==> config.mk <==
export PLATFORM = ihp-sg13g2
export DESIGN_NAME = fetch_flat
export DESIGN_NICKNAME = d
export VERILOG_FILES = /design/src/rtl/fetch_if.sv /design/src/rtl/fetch.sv /design/src/flat_wrapper.sv
export SDC_FILE = /design/constraint.sdc
export NUM_CORES = 1
export LEC_CHECK = 0
export BUFFER_PORTS_ARGS = -buffer_cell sg13g2_buf_2
export CAP_MARGIN = 0
export CORE_MARGIN = 20
export CORE_UTILIZATION = 57
export CTS_CLUSTER_DIAMETER = 100
export DETAILED_ROUTE_END_ITERATION = 10
export HOLD_SLACK_MARGIN = 0.05
export MAX_ROUTING_LAYER = Metal4
export PLACE_DENSITY = 0.82
export SLEW_MARGIN = 10
export SYNTH_ARGS = -nofsm -noshare
export SYNTH_HDL_FRONTEND = slang
export SYNTH_SLANG_ARGS = --single-unit
==> constraint.sdc <==
create_clock -name clk -period 1.57 [get_ports clk]
set_input_delay 0.314 -clock clk [delete_from_list [all_inputs] [get_ports clk]]
set_output_delay 0.314 -clock clk [all_outputs]
set_load 0.01 [all_outputs]
==> src/rtl/fetch_if.sv <==
// Fetch-stage bus: instruction-memory handshake, execute redirect and the decode-side outputs.
// The master modport is the fetch stage; the slave modport is its environment.
interface fetch_if #(
  parameter int unsigned DataWidth = 32
);
  logic                 imem_req;
  logic [DataWidth-1:0] imem_addr;
  logic                 imem_gnt;
  logic                 imem_rvalid;
  logic [DataWidth-1:0] imem_rdata;
  logic                 redirect;
  logic [DataWidth-1:0] redirect_target;
  logic                 stall;
  logic                 valid;
  logic [DataWidth-1:0] instruction;
  logic [DataWidth-1:0] pc_address;

  modport master (
    output imem_req, imem_addr, valid, instruction, pc_address,
    input  imem_gnt, imem_rvalid, imem_rdata, redirect, redirect_target, stall
  );

  modport slave (
    input  imem_req, imem_addr, valid, instruction, pc_address,
    output imem_gnt, imem_rvalid, imem_rdata, redirect, redirect_target, stall
  );
endinterface

==> src/rtl/fetch.sv <==
// RV32I instruction fetch: PC, request/grant/response to imem, small in-order queue to decode.
// Redirects flush the queue and discard responses still in flight.
module fetch #(
  parameter int unsigned          DataWidth   = 32,
  parameter logic [DataWidth-1:0] ResetVector = '0,
  parameter int unsigned          BufDepth    = 2
) (
  input logic     clk,
  input logic     rst,
  fetch_if.master bus
);
  localparam int unsigned          PtrW  = $clog2(BufDepth);
  localparam int unsigned          CntW  = $clog2(BufDepth) + 1;
  localparam logic [CntW-1:0]      Depth = CntW'(BufDepth);
  localparam logic [DataWidth-1:0] Nop   = DataWidth'(32'h0000_0013);

  logic [DataWidth-1:0] fetch_pc_q;
  logic [DataWidth-1:0] pc_q   [BufDepth];
  logic [DataWidth-1:0] word_q [BufDepth];
  logic [BufDepth-1:0]  filled_q;
  logic [PtrW-1:0]      head_q, tail_q, fill_q;
  // outstanding_q counts only live requests; in-flight words to discard move into drop_q
  logic [CntW-1:0]      reserved_q, outstanding_q, drop_q;

  logic head_valid, deq, can_issue, req, issue, rsp_drop, rsp_fill;
  logic unused_target;

  function automatic logic [PtrW-1:0] ptr_inc(input logic [PtrW-1:0] p);
    return (p == PtrW'(BufDepth - 1)) ? '0 : p + 1'b1;
  endfunction

  always_comb begin
    head_valid = rst & filled_q[head_q] & ~bus.redirect;
    deq        = head_valid & ~bus.stall;
    can_issue  = (reserved_q < Depth) | ((reserved_q == Depth) & deq);
    req        = rst & can_issue & ~bus.redirect & (drop_q == '0);
    issue      = req & bus.imem_gnt;
    rsp_drop   = bus.imem_rvalid & (drop_q != '0);
    rsp_fill   = bus.imem_rvalid & (drop_q == '0);
  end

  assign bus.imem_req    = req;
  assign bus.imem_addr   = fetch_pc_q;
  assign bus.valid       = head_valid;
  assign bus.instruction = head_valid ? word_q[head_q] : Nop;
  assign bus.pc_address  = pc_q[head_q];
  assign unused_target   = ^bus.redirect_target[1:0];

  always_ff @(posedge clk) begin
    if (!rst) begin
      fetch_pc_q    <= ResetVector;
      pc_q          <= '{default: ResetVector};
      filled_q      <= '0;
      head_q        <= '0;
      tail_q        <= '0;
      fill_q        <= '0;
      reserved_q    <= '0;
      outstanding_q <= '0;
      drop_q        <= '0;
    end else if (bus.redirect) begin
      fetch_pc_q    <= {bus.redirect_target[DataWidth-1:2], 2'b00};
      filled_q      <= '0;
      head_q        <= '0;
      tail_q        <= '0;
      fill_q        <= '0;
      reserved_q    <= '0;
      outstanding_q <= '0;
      drop_q        <= drop_q + outstanding_q - CntW'(bus.imem_rvalid);
    end else begin
      // Head, new tail and fill slot are always distinct when they act in the same cycle.
      if (deq) begin
        filled_q[head_q] <= 1'b0;
        head_q           <= ptr_inc(head_q);
      end
      if (issue) begin
        pc_q[tail_q]     <= fetch_pc_q;
        filled_q[tail_q] <= 1'b0;
        tail_q           <= ptr_inc(tail_q);
        fetch_pc_q       <= fetch_pc_q + DataWidth'(4);
      end
      if (rsp_fill) begin
        word_q[fill_q]   <= bus.imem_rdata;
        filled_q[fill_q] <= 1'b1;
        fill_q           <= ptr_inc(fill_q);
      end
      reserved_q    <= reserved_q + CntW'(issue) - CntW'(deq);
      outstanding_q <= outstanding_q + CntW'(issue) - CntW'(rsp_fill);
      drop_q        <= drop_q - CntW'(rsp_drop);
    end
  end

  no_orphan_rsp: assert property (@(posedge clk) disable iff (!rst)
    !(bus.imem_rvalid && drop_q == '0 && outstanding_q == '0))
    else $error("imem response with no outstanding request");
endmodule

==> src/flat_wrapper.sv <==
// flat-port wrapper written by rule: the top's interface ports become plain ports
module fetch_flat 
#(
  parameter int unsigned          DataWidth   = 32,
  parameter logic [DataWidth-1:0] ResetVector = '0,
  parameter int unsigned          BufDepth    = 2
)
  (clk, rst, bus_imem_req, bus_imem_addr, bus_valid, bus_instruction, bus_pc_address, bus_imem_gnt, bus_imem_rvalid, bus_imem_rdata, bus_redirect, bus_redirect_target, bus_stall);
  fetch_if #(.DataWidth(DataWidth)) bus_i ();
  input logic clk;
  input logic rst;
  output wire logic [$bits(bus_i.imem_req)-1:0] bus_imem_req;
  output wire logic [$bits(bus_i.imem_addr)-1:0] bus_imem_addr;
  output wire logic [$bits(bus_i.valid)-1:0] bus_valid;
  output wire logic [$bits(bus_i.instruction)-1:0] bus_instruction;
  output wire logic [$bits(bus_i.pc_address)-1:0] bus_pc_address;
  input wire logic [$bits(bus_i.imem_gnt)-1:0] bus_imem_gnt;
  input wire logic [$bits(bus_i.imem_rvalid)-1:0] bus_imem_rvalid;
  input wire logic [$bits(bus_i.imem_rdata)-1:0] bus_imem_rdata;
  input wire logic [$bits(bus_i.redirect)-1:0] bus_redirect;
  input wire logic [$bits(bus_i.redirect_target)-1:0] bus_redirect_target;
  input wire logic [$bits(bus_i.stall)-1:0] bus_stall;
  assign bus_imem_req = bus_i.imem_req;
  assign bus_imem_addr = bus_i.imem_addr;
  assign bus_valid = bus_i.valid;
  assign bus_instruction = bus_i.instruction;
  assign bus_pc_address = bus_i.pc_address;
  assign bus_i.imem_gnt = bus_imem_gnt;
  assign bus_i.imem_rvalid = bus_imem_rvalid;
  assign bus_i.imem_rdata = bus_imem_rdata;
  assign bus_i.redirect = bus_redirect;
  assign bus_i.redirect_target = bus_redirect_target;
  assign bus_i.stall = bus_stall;
  fetch #(.DataWidth(DataWidth), .ResetVector(ResetVector), .BufDepth(BufDepth)) u_core (.clk(clk), .rst(rst), .bus(bus_i));
endmodule
==> impl_metrics.json <==
{
  "clkLatencyLatePin_ns": 0.37,
  "dpl_worst_slack_ns": 0.000230,
  "cpMaxStageDelayCell": "dfrbpq_2",
  "status": "finished with violations",
  "cts.path.max_buffers": 3,
  "p_per_area_mw_per_mm2": 595,
  "worstMarginPinSlew_ns": 0.244,
  "endpoint_kind": "primary output",
  "grt_overflow": 0,
  "avgViaCountPerCell": 5.62,
  "die_h_um": 207,
  "first_global_vias": 7560,
  "hold_viol_final": 0,
  "drt-pass1-iter-count": 4,
  "cts_sinks": 166,
  "synth.area.top_cells": "dfrbpq_1, mux2_1, a21oi_1",
  "final_util_pct": 75.4,
  "finalCritPeriodShare_pct": 94.9,
  "ant_nets": 0,
  "fin_area_mm2": 0.0204,
  "path_clk_slew_ns": 0.03,
  "dp_hpwl_um": 25100,
  "layout.nets": 1366,
  "yosysTopAreaCell": "dfrbpq_1",
  "grtUsageTotal_pct": 14.3,
  "crit_buf_inv": 4,
  "cts_tree": "done",
  "placed_cell_area_mm2": 0.0187,
  "start_kind": "register",
  "antenna_cells": 0,
  "power_mw": 12.1,
  "relSlewSlack_pct": 90.3,
  "hold_buffers": 0,
  "post_drt_wl_per_cell_um": 25.5,
  "period_minus_slack_ns": 1.49,
  "cp_top_family": "buffers and inverters",
  "path_cells": "buf_4, buf_4, buf_8, mux2_1, buf_2",
  "worstPathArrival_ns": 1.18,
  "grt_pass1_wl_um": 51100,
  "fin_tns_setup_ns": 0,
  "vias": 7311,
  "required_ns": 1.26,
  "cap_violations": 0,
  "place_congestion": 0.686,
  "clockRootBuffer": "buf_8",
  "synth-seq-cells": 166,
  "avgSynthCellArea_um2": 18.1,
  "io_pins": 168,
  "drc": 0,
  "synth_ff_type": "dfrbpq_1",
  "crit_path_frequent_cell": "buf_4",
  "fin_ws_ns": 0.0805,
  "cts_max_level": 5,
  "synth_cell_types": 39,
  "rsz0062_at_grt": "no",
  "path_class": "register to primary output",
  "start_util_pct": 58.7,
  "dieArea_mm2": 0.0428,
  "peakVddDrop_mv": 8.76,
  "slowest_delay_ns": 0.19,
  "drt_first_iter_violations": 336,
  "cts_buffers": 49,
  "drv_fanout": 1,
  "antenna_found_initial": 0,
  "synthCells": 879,
  "ys_seq_area_share_pct": 51.2,
  "num_rows": 43,
  "wl_um": 33100,
  "grt_max_degree": 17,
  "max_freq_mhz": 671,
  "syn_to_final_growth_pct": 28.4,
  "taps": 0,
  "fin_cells": 1300,
  "violations": "fanout limit",
  "dp_cells": 1241,
  "drive_gt1_share_pct": 25.3,
  "hold_class": "primary input to register",
  "synth_top_area_share_pct": 51.2,
  "core_mm2": 0.0271,
  "setup_viol": 0,
  "ys_warn_count": 1,
  "skew_ns": 0.00540,
  "io_buffers": 161,
  "crit_fanout": 8,
  "die_x_um": 207,
  "netlist_area_mm2": 0.0159,
  "hold_slack_ns": 0.133,
  "p_leak_nw": 574,
  "drv_slew": 0
}
[final cells by class]
cell class | count | area (um^2)
sequential | 166 | 8140
multi-input combinational | 605 | 6690
fill | 1101 | 6660
timing repair buffer | 292 | 2750
clock buffer | 49 | 1500
tie | 170 | 1230
inverter | 12 | 67.1
clock inverter | 6 | 32.7
[cell usage after synthesis, types with 2 or more instances]
cell,count
mux2_1,98
nor4_2,5
a221oi_1,6
and2_1,7
buf_4,16
nand2_1,58
dfrbpq_1,166
or2_1,2
a21o_1,2
xor2_1,10
buf_1,51
xnor2_1,14
a22oi_1,6
a21oi_2,20
nor3_1,12
buf_8,6
nor2_2,3
o21ai_1,63
nor4_1,3
and4_1,2
buf_16,2
nand3_1,43
nand2_2,28
nand2b_1,6
nand4_1,14
and3_1,4
nor3_2,2
a21oi_1,107
nor2b_1,34
inv_1,11
nor2_1,52
buf_2,19
[layer usage]
metal   wire length, um  global-route usage, %
Metal2            17700                   26.1
Metal5                0                      -
Metal4              808                 0.0628
Metal3            14600                   16.2
[where the power goes]
part	switching (mW)	internal, mW
sequential	0.211	6.44
clock	1.40	3.03
combinational	0.504	0.564
[flip-flops by register name, indices dropped and copies added, names as in the netlist, named ones only]
signal                count
u_core.word_q            64
u_core.pc_q              60
u_core.bus.imem_addr     30
u_core.drop_q             2
u_core.filled_q           2
u_core.outstanding_q      2
u_core.reserved_q         2
u_core.fill_q             1
u_core.head_q             1
u_core.tail_q             1
[worst register-to-register path: stages (launching register included)]
cell	delay [ns]
dfrbpq_1	0.27
nand4_1	0.24
nor2_1	0.19
nand4_1	0.16
buf_2	0.12
nor3_2	0.08
mux2_1	0.18
a21oi_1	0.08
[placed cells by master (no fill, tap or decap), drive strengths merged, types with 18 or more instances in the layout]
| cell type | n |
|---|---|
| nor2 | 55 |
| a21oi | 127 |
| nand3 | 43 |
| inv | 18 |
| buf | 341 |
| mux2 | 98 |
| nand2 | 86 |
| o21ai | 63 |
| dfrbpq | 166 |
| nor2b | 35 |
| tiehi | 166 |
[worst paths after layout]
path                                 start                  endpoint  slack (ns)  depth (start not counted)
setup / recovery             u_core.head_q         bus_pc_address[6]        0.08                          5
hold / removal     bus_redirect_target[21]  u_core.bus.imem_addr[21]        0.13                          3
setup reg to reg  u_core.bus.imem_addr[12]  u_core.bus.imem_addr[27]        0.12                          7
hold reg to reg            u_core.pc_q[27]           u_core.pc_q[27]        0.29                          2
[kinds of logic after synthesis]
family,Yosys count,synth area share (%)
AOI/OAI and AO/OA,204,12.6
and+or+nand+nor,279,16.0
xor gates and xnor gates,24,2.19
buffers and inverters,106,6.76
DFF,166,51.2
other,2,0.0913
muxes,98,11.2
[repair_timing]
action / in CTS / in global routing
endpoints found under the setup margin: 38 / 55
resized for setup: 12 / 13
setup buffers: 0 / 4
pin swaps: 0 / 2
Power figures use the tool's default switching activity.
